==> config.mk <==
export PLATFORM = ihp-sg13g2
export DESIGN_NAME = sweep_stim_capture
export DESIGN_NICKNAME = d
export VERILOG_FILES = /design/src/rtl/sweep_stim_capture.sv
export SDC_FILE = /design/constraint.sdc
export NUM_CORES = 1
export LEC_CHECK = 0
export ABC_CLOCK_PERIOD_IN_PS = 4700
export BUFFER_PORTS_ARGS = -buffer_cell sg13g2_buf_4
export CAP_MARGIN = 20
export CORE_ASPECT_RATIO = 0.5
export CORE_UTILIZATION = 44
export CTS_CLUSTER_DIAMETER = 40
export DETAILED_ROUTE_END_ITERATION = 10
export GPL_TIMING_DRIVEN = 0
export SLEW_MARGIN = 25
export SYNTH_ARGS = -nofsm -noshare
export SYNTH_HDL_FRONTEND = slang
export SYNTH_SLANG_ARGS = --single-unit
==> constraint.sdc <==
create_clock -name clock -period 4.7 [get_ports clock]
set_clock_uncertainty 0.15 [all_clocks]
set_input_delay 0.705 -clock clock [delete_from_list [all_inputs] [get_ports clock]]
set_output_delay 0.705 -clock clock [all_outputs]
set_load 0.01 [all_outputs]
==> src/rtl/sweep_stim_capture.sv <==
// Exhaustive input sweep engine: drives every IN_W-bit vector, samples the DUT and streams indexed records.
// Optional 16-bit output signature when SWEEP_SIGNATURE_EN is defined.
module sweep_stim_capture #(
  parameter int IN_W   = 16,
  parameter int OUT_W  = 1,
  parameter int PASSES = 2,
  parameter int SETTLE = 1,
  parameter int CNT_W  = 18
) (
  input  logic             clock,
  input  logic             reset_n,
  input  logic             start,
  input  logic             gray_mode,
  output logic             busy,
  output logic             done,
  output logic [IN_W-1:0]  vec,
  input  logic [OUT_W-1:0] dut_out,
  output logic             rec_valid,
  input  logic             rec_ready,
  output logic [CNT_W-1:0] rec_index,
  output logic [IN_W-1:0]  rec_vec,
  output logic [OUT_W-1:0] rec_out
`ifdef SWEEP_SIGNATURE_EN
  ,
  output logic [15:0]      sig
`endif
);

  typedef enum logic [1:0] {S_IDLE, S_DRIVE, S_EMIT, S_DONE} state_t;

  localparam logic [CNT_W-1:0] LAST_CNT   = CNT_W'(PASSES * (1 << IN_W) - 1);
  localparam logic [7:0]       SETTLE_END = 8'(SETTLE - 1);

  state_t           r_state, w_next;
  logic             r_gray;
  logic [CNT_W-1:0] r_cnt;
  logic [7:0]       r_settle;
  logic [IN_W-1:0]  r_vec;
  logic [CNT_W-1:0] r_rec_index;
  logic [IN_W-1:0]  r_rec_vec;
  logic [OUT_W-1:0] r_rec_out;

  logic             w_fire;
  logic             w_last;
  logic             w_settle_end;
  logic [CNT_W-1:0] w_cnt_next;
  logic [IN_W-1:0]  w_vec_next;

  function automatic logic [IN_W-1:0] map_vec(input logic [IN_W-1:0] b, input logic g);
    return g ? (b ^ (b >> 1)) : b;
  endfunction

  assign w_fire       = (r_state == S_EMIT) && rec_ready;
  assign w_last       = (r_cnt == LAST_CNT);
  assign w_settle_end = (r_settle == SETTLE_END);
  assign w_cnt_next   = r_cnt + 1'b1;
  // Vector for the next record is prepared on the fire edge so DRIVE starts with it already applied.
  assign w_vec_next   = map_vec(w_cnt_next[IN_W-1:0], r_gray);

  always_ff @(posedge clock or negedge reset_n) begin
    if (!reset_n) r_state <= S_IDLE;
    else          r_state <= w_next;
  end

  // NOTE: every combinational output gets a default first so no path leaves it unassigned (no latch).
  always_comb begin
    w_next = r_state;
    case (r_state)
      S_IDLE:  if (start)        w_next = S_DRIVE;
      S_DRIVE: if (w_settle_end) w_next = S_EMIT;
      S_EMIT:  if (w_fire)       w_next = w_last ? S_DONE : S_DRIVE;
      S_DONE:                    w_next = S_IDLE;
      default:                   w_next = S_IDLE;
    endcase
  end

  // NOTE: sequential state uses non-blocking assignments so all registers update from pre-edge values.
  always_ff @(posedge clock or negedge reset_n) begin
    if (!reset_n) begin
      r_gray      <= 1'b0;
      r_cnt       <= '0;
      r_settle    <= '0;
      r_vec       <= '0;
      r_rec_index <= '0;
      r_rec_vec   <= '0;
      r_rec_out   <= '0;
    end else begin
      case (r_state)
        S_IDLE: if (start) begin
          r_gray   <= gray_mode;
          r_cnt    <= '0;
          r_settle <= '0;
          r_vec    <= '0;
        end
        S_DRIVE: if (w_settle_end) begin
          r_settle    <= '0;
          r_rec_out   <= dut_out;
          r_rec_vec   <= r_vec;
          r_rec_index <= r_cnt;
        end else begin
          r_settle <= r_settle + 8'd1;
        end
        S_EMIT: if (w_fire && !w_last) begin
          r_cnt <= w_cnt_next;
          r_vec <= w_vec_next;
        end
        default: ;
      endcase
    end
  end

`ifdef SWEEP_SIGNATURE_EN
  localparam int SIG_W = (OUT_W < 16) ? OUT_W : 16;

  logic [15:0] r_sig;
  logic [15:0] w_sig_in;

  always_comb begin
    w_sig_in              = '0;
    w_sig_in[SIG_W-1:0]   = r_rec_out[SIG_W-1:0];
  end

  always_ff @(posedge clock or negedge reset_n) begin
    if (!reset_n)                     r_sig <= '0;
    else if (r_state == S_IDLE && start) r_sig <= '0;
    else if (w_fire)                  r_sig <= {r_sig[14:0], r_sig[15]} ^ w_sig_in;
  end

  assign sig = r_sig;
`endif

  assign busy      = (r_state == S_DRIVE) || (r_state == S_EMIT);
  assign done      = (r_state == S_DONE);
  assign rec_valid = (r_state == S_EMIT);
  assign vec       = r_vec;
  assign rec_index = r_rec_index;
  assign rec_vec   = r_rec_vec;
  assign rec_out   = r_rec_out;

endmodule

Word-level counts from Yosys, hierarchy flattened
Cells that the tools add are included.

Bits in registers: 80. Input port bits: 6.

Muxes and demuxes: 15. Reduce and logical (&&, ||, !) cells: 13. $add $sub $neg: 2. Bitwise gates (word level): 1. Eq/ne operators: 8.

Operator list (count): 16-bit two-way mux (3); 18-bit two-way mux (2); 18-bit case mux with 2 select lines (1); 16-bit case mux with 2 select lines (1); 18-bit by 1-bit adder with 18-bit output, second input constant (1); 18-bit by 17-bit equality test with 1-bit output, second input constant (1); 8-bit two-way mux (2); 8-bit case mux with 2 select lines (1); 16-bit by 15-bit XOR with 16-bit output (1); 8-bit by 1-bit adder with 8-bit output, second input constant (1); 8-bit logical NOT (1); 2-bit two-way mux (4); 2-bit case mux with 4 select lines (1); 2-bit AND reduction (3); 3-bit AND reduction (2); 2-bit equality test, second input constant (2); 2-bit by 1-bit != test with 1-bit output, second input constant (2); 2-bit != test, second input constant (2); 2-bit nonzero test (2); 2-bit by 1-bit equality test with 1-bit output, second input constant (1); 1-bit logical AND (2); 2-bit logical NOT (1); 1-bit logical NOT (1); 1-bit logical OR (1).

Logic depth before layout (Yosys ltp)
Gate-level depths: netlist (run 1).

Depth after elaboration: 5. Gate-level depth with buffers: 9.

Worst setup path before layout (run 1)
OpenSTA, ideal clock, no wires.

Path kind: input port to flip-flop. From: input start. To: register r_vec[6], in the netlist vec[6]. Path slack: 3.008 ns. Stages: 7. Arrival: 1.425 ns. Path buffers: 2. Data required time: 4.433 ns. Cells stage by stage: mux2_1 > nand2b_1 > a21o_1 > buf_8 > buf_8 > nor4_1 > a21o_1.

Longest elaborated chain between the ends: 2.

RTL lines: start, declared (line 12) `input logic start,`; 2-bit != test (no source line); 3-bit AND reduction (no source line); end signal, assigned (line 105) `r_vec <= w_vec_next;`; end, declared (line 38) `logic [IN_W-1:0] r_vec;`.

Every way passes these cells. A chain may end at the register's enable or synchronous reset.

Final worst setup path (run 1)
From: register r_state[0]. To: output rec_valid.

Longest elaborated chain between the ends: 1.

RTL lines: start, declared (line 34) `state_t r_state, w_next;`; start signal, assigned (line 62) `else r_state <= w_next;`; 2-bit equality test (line 134) `assign rec_valid = (r_state == S_EMIT);`; end, declared (line 18) `output logic rec_valid,`.

Every way passes these cells.

==> run summary, run 1 <==
Residual DRC count - 0
Average cell area after synthesis - 18.3 sq um
Slew Viols, Final - 0
Flop2flop setup slack - 2.47 ns
Failing checks - fanout limit
Vias per Instance - 6.48
Drt first pass iters - 4
Worst-Margin Slew - 0.442 ns
Fmax - 418 MHz
Hold Path Cell Cnt - 2
CTS tree - built
Final Hold Vio Count - 0
Die area - 27700 sq um
WP data arrival - 1.54 ns
Mapped Nets - 411
Chip height - 127 um
Resized cells post-CTS - 0
# hold bufs at CTS - 0
# Taps - 0
Vias in the first global route - 3554
Post-CTS Setup Bufs - 0
Clk pin slew, worst setup/hold paths - 0.03 ns
Pin count of the biggest net entering global routing - 17
Ranking of synthesized cells by area - dfrbpq_1, mux2_1, o21ai_1
Pre-CTS WS - 2.47 ns
Crit Path Class - reg -> out
CP Max Fanout - 8
Share of layout cells above drive strength 1 - 0.185
Via Count - 3402
Slew HR - 0.824
Post-synthesis instance total - 405
CP Capture Type - output port
Status - complete, but fails checks
CTS Sinks - 78
Routed Antenna Nets - 0
GRT overflow - 0
CTS buffer count - 17
Port bufs - 59
Worst Hold Class - reg -> reg
Min-delay src - rec_index[17]$_DFFE_PN0P_
DR WL/cell - 30.6 um
Leak - 485 nW
R2R cell count - 10
Setup violations, final - 0
Final Util - 0.587
# diodes - 0
Min Clock Period, post-route - 2.39 ns
Share of the synthesized area in the top cell type - 0.516
Die Wd - 218 um
Ys Warns - 1
Final wirelength - 16100 um
All-Layer GR Usage - 0.0815
Post-synth top area cell - dfrbpq_1
Post-DP HPWL - 12200 um
Root buf cell - buf_8
P&R area growth vs syn - 25.9%
Synthesized flop and latch total - 78
Max-fanout violation count - 1
Starting Density - 0.466
First-pass GRT wire length - 25200 um
Synthesized cell area - 7400 sq um
Worst hold endpoint - rec_index[17]$_DFFE_PN0P_
H-tree levels - 4
RD Place Congestion - 0.466
RR Startpoint - r_cnt[8]$_DFFE_PN0P_
Total Neg Setup Slack - 0 ns
RSZ-0062 raised after global routing - no
I/O pins - 60
Synth cell types - 33
1st-iter DRT viols - 239
Post-synthesis sequential area ratio - 0.516
Critical R2R Capture - vec[6]$_DFFE_PN0P_
Top FF cell, synth - dfrbpq_1
Worst EP required - 3.85 ns
Max Cap Viol - 0
Post-layout net count - 531
Pwr dens - 230 nW/um^2
Worst skew pair latency - 0.30 ns
Startpoint types - flop
Clock Path Buffers - 2
Row cnt - 23
Period utilisation layout - 0.509
Final setup margin - 2.31 ns
Antenna violations before repair - 0
Core Region - 15900 sq um
Peak supply drop - 5.25 mV
state kept, by name, summed over array words and instances (netlist names):
name       flops
vec           15
rec_vec       15
r_gray         1
r_state        2
r_cnt         18
rec_index     18
r_settle       8
rec_out        1
how the worst max path moves through the flow:
stage / slack [ns] / end / cells past startpoint / startpoint
after floorplan: 3.01 / vec[6]$_DFFE_PN0P_ / 7 / start
after global placement: 2.68 / vec[6]$_DFFE_PN0P_ / 8 / rec_ready
after detailed placement: 2.47 / vec[6]$_DFFE_PN0P_ / 9 / rec_ready
after CTS: 2.33 / rec_valid / 6 / r_state[0]$_DFFE_PN0P_
after global routing: 2.22 / rec_valid / 6 / r_state[0]$_DFFE_PN0P_
final: 2.31 / rec_valid / 6 / r_state[0]$_DFFE_PN0P_
metal layers:
| layer | wire (um) | GRT usage | share of wire |
|---|---|---|---|
| Metal4 | 342 | 0.00247 | 0.021 |
| Metal2 | 7430 | 0.177 | 0.46 |
| Metal5 | 23 | 0 | 0.0014 |
| Metal3 | 8270 | 0.149 | 0.51 |
where the power goes:
group / total (mW) / switching, mW / internal, mW
logic: 0.448 / 0.254 / 0.194
clock network: 0.727 / 0.217 / 0.510
registers: 0.972 / 0.0177 / 0.955
total: 2.15 / 0.488 / 1.66
metrics by stage:
stage | std cells | cell area [sq um] | hold WS (ns) | total power, mW
2_1_floorplan | 405 | 7400 | 0.138 | 1.24
3_3_place_gp | 464 | 8260 | 0.127 | 1.38
3_5_place_dp | 506 | 8570 | 0.128 | 1.42
4_1_cts | 525 | 9330 | 0.145 | 2.15
5_1_grt | 525 | 9330 | 0.160 | 2.22
6_report | 525 | 9330 | 0.140 | 2.15
cells in the final DEF (no fill, tap or decap), drive strengths merged:
cell type,instances
a21o,21
a21oi,20
a221oi,5
a22oi,8
and2,6
and3,3
and4,4
buf,153
dfrbpq,78
inv,16
mux2,45
nand2,39
nand2b,3
nand3,24
nand3b,2
nand4,8
nor2,14
nor2b,5
nor3,5
nor4,12
o21ai,45
or2,2
or3,3
or4,2
xnor2,2
layout make-up:
type,count,area [sq um]
fill,827,6570
inverter,14,78.0
clock buffer,17,749
multi-input combinational,278,3090
timing repair buffer,101,1160
sequential,78,3820
clock inverter,2,10.9
buffer,35,415
Yosys cell counts (3+ instances only):
library cell and number:
a21o_1 21, a21oi_1 20, a221oi_1 5, a22oi_1 8, and2_1 6, and3_1 3, and4_1 4, buf_1 20
buf_4 6, buf_8 7, dfrbpq_1 78, inv_1 13, mux2_1 44, nand2_1 38, nand2b_1 3, nand3_1 24
nand4_1 8, nor2_1 14, nor2b_1 5, nor3_1 5, nor4_1 10, o21ai_1 45, or3_1 3
critical path: stages (launching register included):
cell	delay, ns
dfrbpq_1	0.22
nand2b_1	0.18
inv_2	0.09
buf_1	0.25
buf_8	0.14
buf_1	0.19
buf_4	0.16
logic make-up (layout without fill, tap and decap cells):
| logic type | Yosys count | count (layout) | synth area share |
|---|---|---|---|
| mux | 45 | 45 | 0.111 |
| simple gates | 132 | 132 | 0.166 |
| compound gates | 99 | 99 | 0.137 |
| xor+xnor | 2 | 2 | 0.00392 |
| flops | 78 | 78 | 0.516 |
| buf+inv | 49 | 169 | 0.0667 |
(Power assumes the default switching activity.)
==> inputs of run 2 (changes only) <==
- ABC_AREA: unset -> 1
- ABC_CLOCK_PERIOD_IN_PS: 4700 -> 2000
- PLACE_DENSITY: unset -> 0.68
- clock period: 4.7 -> 2 ns (I/O delays scaled with it)
==> run 2 against run 1 <==
  * The run still ends with fanout limit unresolved
  * Via count rose by 1.7%
  * Sequential share of layout area fell by 1.0 points
  * Sequential power rose to 2.9 times the previous value
  * Setup slack got worse by 2.3 ns
  * Area after synthesis fell by 7.9%
  * Synthesized cell count rose by 7.4%
  * Non-clock buffer count rose by 26
  * First-iteration DRC count fell by 14%
  * Global-route usage rose by 0.14 points
  * Sequential cell count did not move
  * Clock power rose by 150%
  * Routed wire length fell by 3.0%
  * Largest cell class unchanged
==> run summary, run 2 <==
Antenna violations before repair - 0 (unchanged)
Slew Viols, Final - 0 (unchanged)
Final Hold Vio Count - 0 (unchanged)
# diodes - 0 (unchanged)
Share of the synthesized area in the top cell type - 0.560 (was 0.516)
Max Cap Viol - 0 (unchanged)
CP Max Fanout - 8 (unchanged)
Routed wl Metal3 - 7220 um (was 8270 um)
Clk pin slew, worst setup/hold paths - 0.03 ns (about the same)
Final wirelength - 15600 um (was 16100 um)
RSZ-0062 raised after global routing - yes (was no)
Die Wd - 211 um (was 218 um)
CTS Sinks - 78 (unchanged)
Period utilisation layout - 1.00
Vias in the first global route - 3621 (was 3554)
Most frequent cells in the layout - buf_1, nand2_1, dfrbpq_1 (was dfrbpq_1, buf_4, buf_1)
First-pass GRT wire length - 24500 um (was 25200 um)
CP Capture Type - flop (was output port)
CTS tree - built (unchanged)
WP data arrival - 2.02 ns (was 1.54 ns)
RD Place Congestion - 0.469 (was 0.466)
Fmax - 500 MHz
Status - complete, but fails checks (unchanged)
Residual DRC count - 0 (unchanged)
I/O pins - 60 (unchanged)
GRT overflow - 0 (unchanged)
Post-synthesis sequential area ratio - 0.560 (was 0.516)
Ys Warns - 1 (unchanged)
P&R area growth vs syn - 40.5% (was 25.9%)
Share of layout cells above drive strength 1 - 0.241 (was 0.185)
Startpoint types - flop (unchanged)
Synthesized flop and latch total - 78 (unchanged)
# Taps - 0 (unchanged)
Clock Path Buffers - 2 (unchanged)
Worst Hold Class - in -> reg (was reg -> reg)
Port bufs - 59 (unchanged)
Vias per Instance - 5.67 (was 6.48)
CTS buffer count - 17 (unchanged)
DR WL/cell - 25.6 um (was 30.6 um)
Final Util - 0.656 (was 0.587)
Starting Density - 0.467 (was 0.466)
Post-layout net count - 603 (was 531)
Chip height - 123 um (was 127 um)
All-Layer GR Usage - 0.0829 (was 0.0815)
Placed insts - 526 (was 506)
Worst skew pair latency - 0.30 ns (about the same)
Ranking of synthesized cells by area - dfrbpq_1, nand2_1, o21ai_1 (was dfrbpq_1, mux2_1, o21ai_1)
DR WL Metal4 - 453 um (was 342 um)
H-tree levels - 4 (unchanged)
Commonest cells post-synth - nand2_1, dfrbpq_1, o21ai_1 (was dfrbpq_1, o21ai_1, mux2_1)
Number of fill cells - 687 (was 827)
Routed Antenna Nets - 0 (unchanged)
Wl on Metal2 - 7920 um (was 7430 um)
Post-DP Area - 7940 sq um (was 8570 sq um)
Synth cell types - 24 (was 33)
Slew HR - 0.880 (was 0.824)
Pwr dens - 697 nW/um^2 (was 230 nW/um^2)
Core Region - 14600 sq um (was 15900 sq um)
Mapped Nets - 441 (was 411)
Worst-Margin Slew - 0.302 ns (was 0.442 ns)
Via Count - 3459 (was 3402)
Drt first pass iters - 4 (unchanged)
Post-DP HPWL - 10700 um (was 12200 um)
Worst EP required - 2.02 ns (was 3.85 ns)
Non-Filler Instances - 610 (was 525)
Root buf cell - buf_8 (unchanged)
Post-synthesis instance total - 435 (was 405)
Most common library cell in the layout ignoring fill and taps - buf_1 (was dfrbpq_1)
Average cell area after synthesis - 15.7 sq um (was 18.3 sq um)
Failing checks - fanout limit (unchanged)
Post-synth top area cell - dfrbpq_1 (unchanged)
Fin area - 9590 sq um (was 9330 sq um)
Setup violations, final - 0 (unchanged)
Synthesized cell area - 6820 sq um (was 7400 sq um)
DR top layer - Metal4 (was Metal5)
Top FF cell, synth - dfrbpq_1 (unchanged)
Peak supply drop - 12.3 mV (was 5.25 mV)
1st-iter DRT viols - 206 (was 239)
Pin count of the biggest net entering global routing - 17 (unchanged)
Die area - 26000 sq um (was 27700 sq um)
Top-count cell post-synth - nand2_1 (was dfrbpq_1)
Min Clock Period, post-route - 2.00 ns
Leak - 398 nW (was 485 nW)
Crit Path Class - reg -> reg (was reg -> out)
Max-fanout violation count - 1 (unchanged)
Row cnt - 22 (was 23)
-- run 2: metrics by stage --
| stage | total power, mW | hold slack, ns | setup WS, ns | TNS, ns |
|---|---|---|---|---|
| after CTS | 6.56 | 0.0108 | -0.0773 | -1.10 |
| final | 6.68 | 0.0170 | 0.000586 | 0 |
| after detailed placement | 4.39 | 0.130 | -0.746 | -22.38 |
| after global placement | 4.26 | 0.127 | -0.489 | -15.03 |
| after global routing | 6.97 | 0.0100 | -0.187 | -4.45 |
| after floorplan | 3.68 | 0.114 | -0.0852 | -2.04 |
-- run 2: worst max-delay path, cell delays in order, from the launching register on --
cell      delay, ns
dfrbpq_2       0.19
nand2_2        0.07
nor3_2         0.12
nand4_1        0.18
nor3_2         0.13
nand4_1        0.11
buf_2          0.11
nor3_2         0.07
nand3_1        0.15
nor3_2         0.16
nor2_2         0.15
buf_8          0.11
buf_16         0.08
nand2_1        0.04
o21ai_1        0.06
-- run 2: power breakdown --
group	total, mW	switching, mW	internal, mW
sequential	2.81	0.173	2.63
clock	1.80	0.530	1.27
combinational	2.07	1.06	1.01
total	6.68	1.76	4.91
-- run 2: layout make-up --
| class | count | area, sq um | area share |
|---|---|---|---|
| sequential | 78 | 3830 | 0.399 |
| multi-input combinational | 279 | 2580 | 0.269 |
| timing repair buffer | 145 | 1800 | 0.188 |
| clock buffer | 30 | 844 | 0.0880 |
| inverter | 59 | 336 | 0.0350 |
| buffer | 17 | 189 | 0.0197 |
| clock inverter | 2 | 10.9 | 0.00114 |
-- run 2: kinds of logic (layout without fill, tap and decap cells) --
| kind of cell | Yosys count | in the layout | synth area share |
|---|---|---|---|
| AOI/OAI and AO/OA | 102 | 102 | 0.140 |
| xor gates and xnor gates | 6 | 6 | 0.0128 |
| muxes | 4 | 4 | 0.0106 |
| and+or+nand+nor | 167 | 167 | 0.195 |
| DFF | 78 | 78 | 0.560 |
| buffers and inverters | 78 | 253 | 0.0816 |
-- run 2: routing by layer --
| metal | track usage | vias up |
|---|---|---|
| Metal1 | - | 1816 |
| Metal3 | 0.136 | 68 |
| Metal2 | 0.201 | 1575 |
| Metal4 | 0.00170 | 0 |
| Metal5 | 0 | - |
-- run 2: path summary, 6_finish.rpt --
kind | startpoint | to | slack, ns | depth (start not counted)
max in group asynchronous | reset_n | r_cnt[3]$_DFFE_PN0P_ | 0.89 | 4
min in group asynchronous | reset_n | vec[10]$_DFFE_PN0P_ | 0.21 | 2
hold / removal | rec_ready | r_state[1]$_DFFE_PN0P_ | 0.02 | 2
hold reg to reg | r_settle[2]$_DFFE_PN0P_ | r_settle[2]$_DFFE_PN0P_ | 0.14 | 2
setup reg to reg | r_cnt[1]$_DFFE_PN0P_ | r_cnt[14]$_DFFE_PN0P_ | 0.0006 | 14
setup / recovery | r_cnt[1]$_DFFE_PN0P_ | r_cnt[14]$_DFFE_PN0P_ | 0.0006 | 14
-- run 2: what timing repair did --
item,CTS,global route
hold buffers,0,1
endpoints found under the hold margin,0,1
pin swaps,14,13
endpoints found under the setup margin,35,35
setup buffers,69,10
gates resized for setup,45,24
==> inputs of run 3 (changes only) <==
- ABC_AREA: 1 -> 0
- GPL_TIMING_DRIVEN: 0 -> unset
- PLACE_DENSITY: 0.68 -> 0.67
==> run 3 against run 2 <==
  * The run still ends with fanout limit unresolved
  * Largest cell class unchanged
  * Sequential power decreased by 18%
  * Fmax increased by 12%
  * Critical path type unchanged
  * Global-route usage decreased by 1.4 points
  * Critical endpoint is now r_cnt[10]$_DFFE_PN0P_
  * Power decreased by 27%
  * Clock-buffer cell count decreased by 13
  * Utilization decreased by 8.7 points
  * Sequential share of layout area increased by 2.3 points
==> run summary, run 3 (synthesized netlist as in run 1, its figures left out) <==
Via Count - 3258 (was 3459)
P&R area growth vs syn - 22.1% (was 40.5%)
All-Layer GR Usage - 0.0687 (was 0.0829)
H-tree levels - 4 (unchanged)
DR WL Metal4 - 226 um (was 453 um)
Crit Path Class - reg -> reg (unchanged)
Max Cap Viol - 0 (unchanged)
Fmax - 559 MHz (was 500 MHz)
Worst-Margin Slew - 0.473 ns (was 0.302 ns)
CTS tree - built (unchanged)
Sequential group share of total power - 0.475 (was 0.420)
CP Max Fanout - 7 (was 8)
Root buf cell - buf_8 (unchanged)
Row cnt - 23 (was 22)
Peak supply drop - 12.6 mV (was 12.3 mV)
Pwr dens - 535 nW/um^2 (was 697 nW/um^2)
Slew HR - 0.811 (was 0.880)
# Taps - 0 (unchanged)
Routed Antenna Nets - 0 (unchanged)
Resized cells post-CTS - 0 (was 45)
Final Hold Vio Count - 0 (unchanged)
Drt first pass iters - 4 (unchanged)
# hold bufs at CTS - 0 (unchanged)
Worst Hold Class - in -> reg (unchanged)
Chip height - 127 um (was 123 um)
Clock share of power - 0.352 (was 0.270)
CP Capture Type - flop (unchanged)
Vias in the first global route - 3321 (was 3621)
Starting Density - 0.466 (was 0.467)
Final setup margin - 0.210 ns (was 0.000586 ns)
Wl on Metal2 - 6790 um (was 7920 um)
Post-CTS Setup Bufs - 0 (was 69)
Min Clock Period, post-route - 1.79 ns (was 2.00 ns)
Int Power - 3.82 mW (was 4.91 mW)
CTS Sinks - 78 (unchanged)
Placed insts - 488 (was 526)
DR top layer - Metal4 (unchanged)
Period utilisation layout - 0.895 (was 1.00)
Leak - 495 nW (was 398 nW)
GRT overflow - 0 (unchanged)
DR WL/cell - 27.3 um (was 25.6 um)
Slew Viols, Final - 0 (unchanged)
Setup violations, final - 0 (unchanged)
Sw Ratio - 0.211 (was 0.264)
Post-layout net count - 513 (was 603)
Routed wl Metal3 - 6840 um (was 7220 um)
Die Wd - 218 um (was 211 um)
Pre-CTS WS - 0.262 ns (was -0.746 ns)
RD Place Congestion - 0.463 (was 0.469)
Status - complete, but fails checks (unchanged)
CTS buffer count - 17 (unchanged)
1st-iter DRT viols - 200 (was 206)
Pin count of the biggest net entering global routing - 17 (unchanged)
Total Neg Setup Slack - 0 ns (unchanged)
Clock Path Buffers - 2 (unchanged)
Max-fanout violation count - 1 (unchanged)
First-pass GRT wire length - 21800 um (was 24500 um)
Worst skew pair latency - 0.29 ns (was 0.30 ns)
Vias per Instance - 6.43 (was 5.67)
Clk pin slew, worst setup/hold paths - 0.03 ns (about the same)
# diodes - 0 (unchanged)
I/O pins - 60 (unchanged)
Share of layout cells above drive strength 1 - 0.172 (was 0.241)
Failing checks - fanout limit (unchanged)
Post-DP HPWL - 10600 um (was 10700 um)
Core Region - 15900 sq um (was 14600 sq um)
Final wirelength - 13900 um (was 15600 um)
Non-Filler Instances - 507 (was 610)
WP data arrival - 1.81 ns (was 2.02 ns)
Number of fill cells - 838 (was 687)
Residual DRC count - 0 (unchanged)
RSZ-0062 raised after global routing - no (was yes)
Combinational power share - 0.173 (was 0.310)
Final Util - 0.569 (was 0.656)
Antenna violations before repair - 0 (unchanged)
Worst EP required - 2.02 ns (about the same)
Die area - 27700 sq um (was 26000 sq um)
Most common library cell in the layout ignoring fill and taps - dfrbpq_1 (was buf_1)
Startpoint types - flop (unchanged)
Most frequent cells in the layout - dfrbpq_1, buf_4, buf_1 (was buf_1, nand2_1, dfrbpq_1)
Port bufs - 59 (unchanged)
P_sw - 1.02 mW (was 1.76 mW)
run 3: changes by cell type in the layout (fill, tap and decap cells not counted), sizes merged, moves of 14 or more:
cell / delta
nand2: -57
buf: -56
inv: -45
mux2: +41
nor2: -23
a21o: +20
o21ai: -20
nand3: +14
run 3: layout make-up:
type | count | area, sq um | share of cell area
clock buffer | 17 | 749 | 0.0829
sequential | 78 | 3820 | 0.423
multi-input combinational | 278 | 3090 | 0.342
inverter | 14 | 78.0 | 0.00863
clock inverter | 2 | 10.9 | 0.00120
timing repair buffer | 118 | 1290 | 0.143
run 3: worst max-delay path, stage by stage, from the launching register on:
cell      delay [ns]
dfrbpq_1        0.21
nand4_1         0.26
buf_1           0.19
or4_1           0.26
nor4_2          0.34
nor4_1          0.13
a21o_1          0.13
run 3: power groups by stage:
| stage | Sequential [mW] | Combinational [mW] | Clock (mW) |
|---|---|---|---|
| floorplan | 2.30 | 0.609 | 0 |
| global placement | 2.32 | 0.828 | 0 |
| detailed placement | 2.32 | 0.839 | 0 |
| CTS | 2.30 | 0.843 | 1.73 |
| global route | 2.31 | 0.919 | 1.79 |
| finish | 2.30 | 0.836 | 1.71 |
run 3: routing by layer:
layer   GRT usage  vias to the layer above
Metal5          0                        -
Metal4   0.000165                        0
Metal3      0.120                       50
Metal2      0.159                     1498
Metal1          -                     1710
run 3: final timing paths:
path,endpoint,from,slack [ns],depth (start not counted)
setup / recovery,r_cnt[10]$_DFFE_PN0P_,r_cnt[1]$_DFFE_PN0P_,0.21,6
hold / removal,r_gray$_DFFE_PN0P_,gray_mode,0.05,2
setup reg to reg,r_cnt[10]$_DFFE_PN0P_,r_cnt[1]$_DFFE_PN0P_,0.21,6
hold reg to reg,rec_index[13]$_DFFE_PN0P_,rec_index[13]$_DFFE_PN0P_,0.14,2
max in group asynchronous,rec_index[11]$_DFFE_PN0P_,reset_n,1.07,4
min in group asynchronous,rec_index[9]$_DFFE_PN0P_,reset_n,0.06,1
run 3: through the flow:
step | hold slack [ns] | power [mW] | area [sq um]
after global placement | 0.129 | 3.15 | 8280
after floorplan | 0.138 | 2.91 | 7400
after global routing | 0.0292 | 5.02 | 9040
final | 0.0511 | 4.84 | 9040
after CTS | 0.0268 | 4.87 | 9040
after detailed placement | 0.136 | 3.16 | 8280
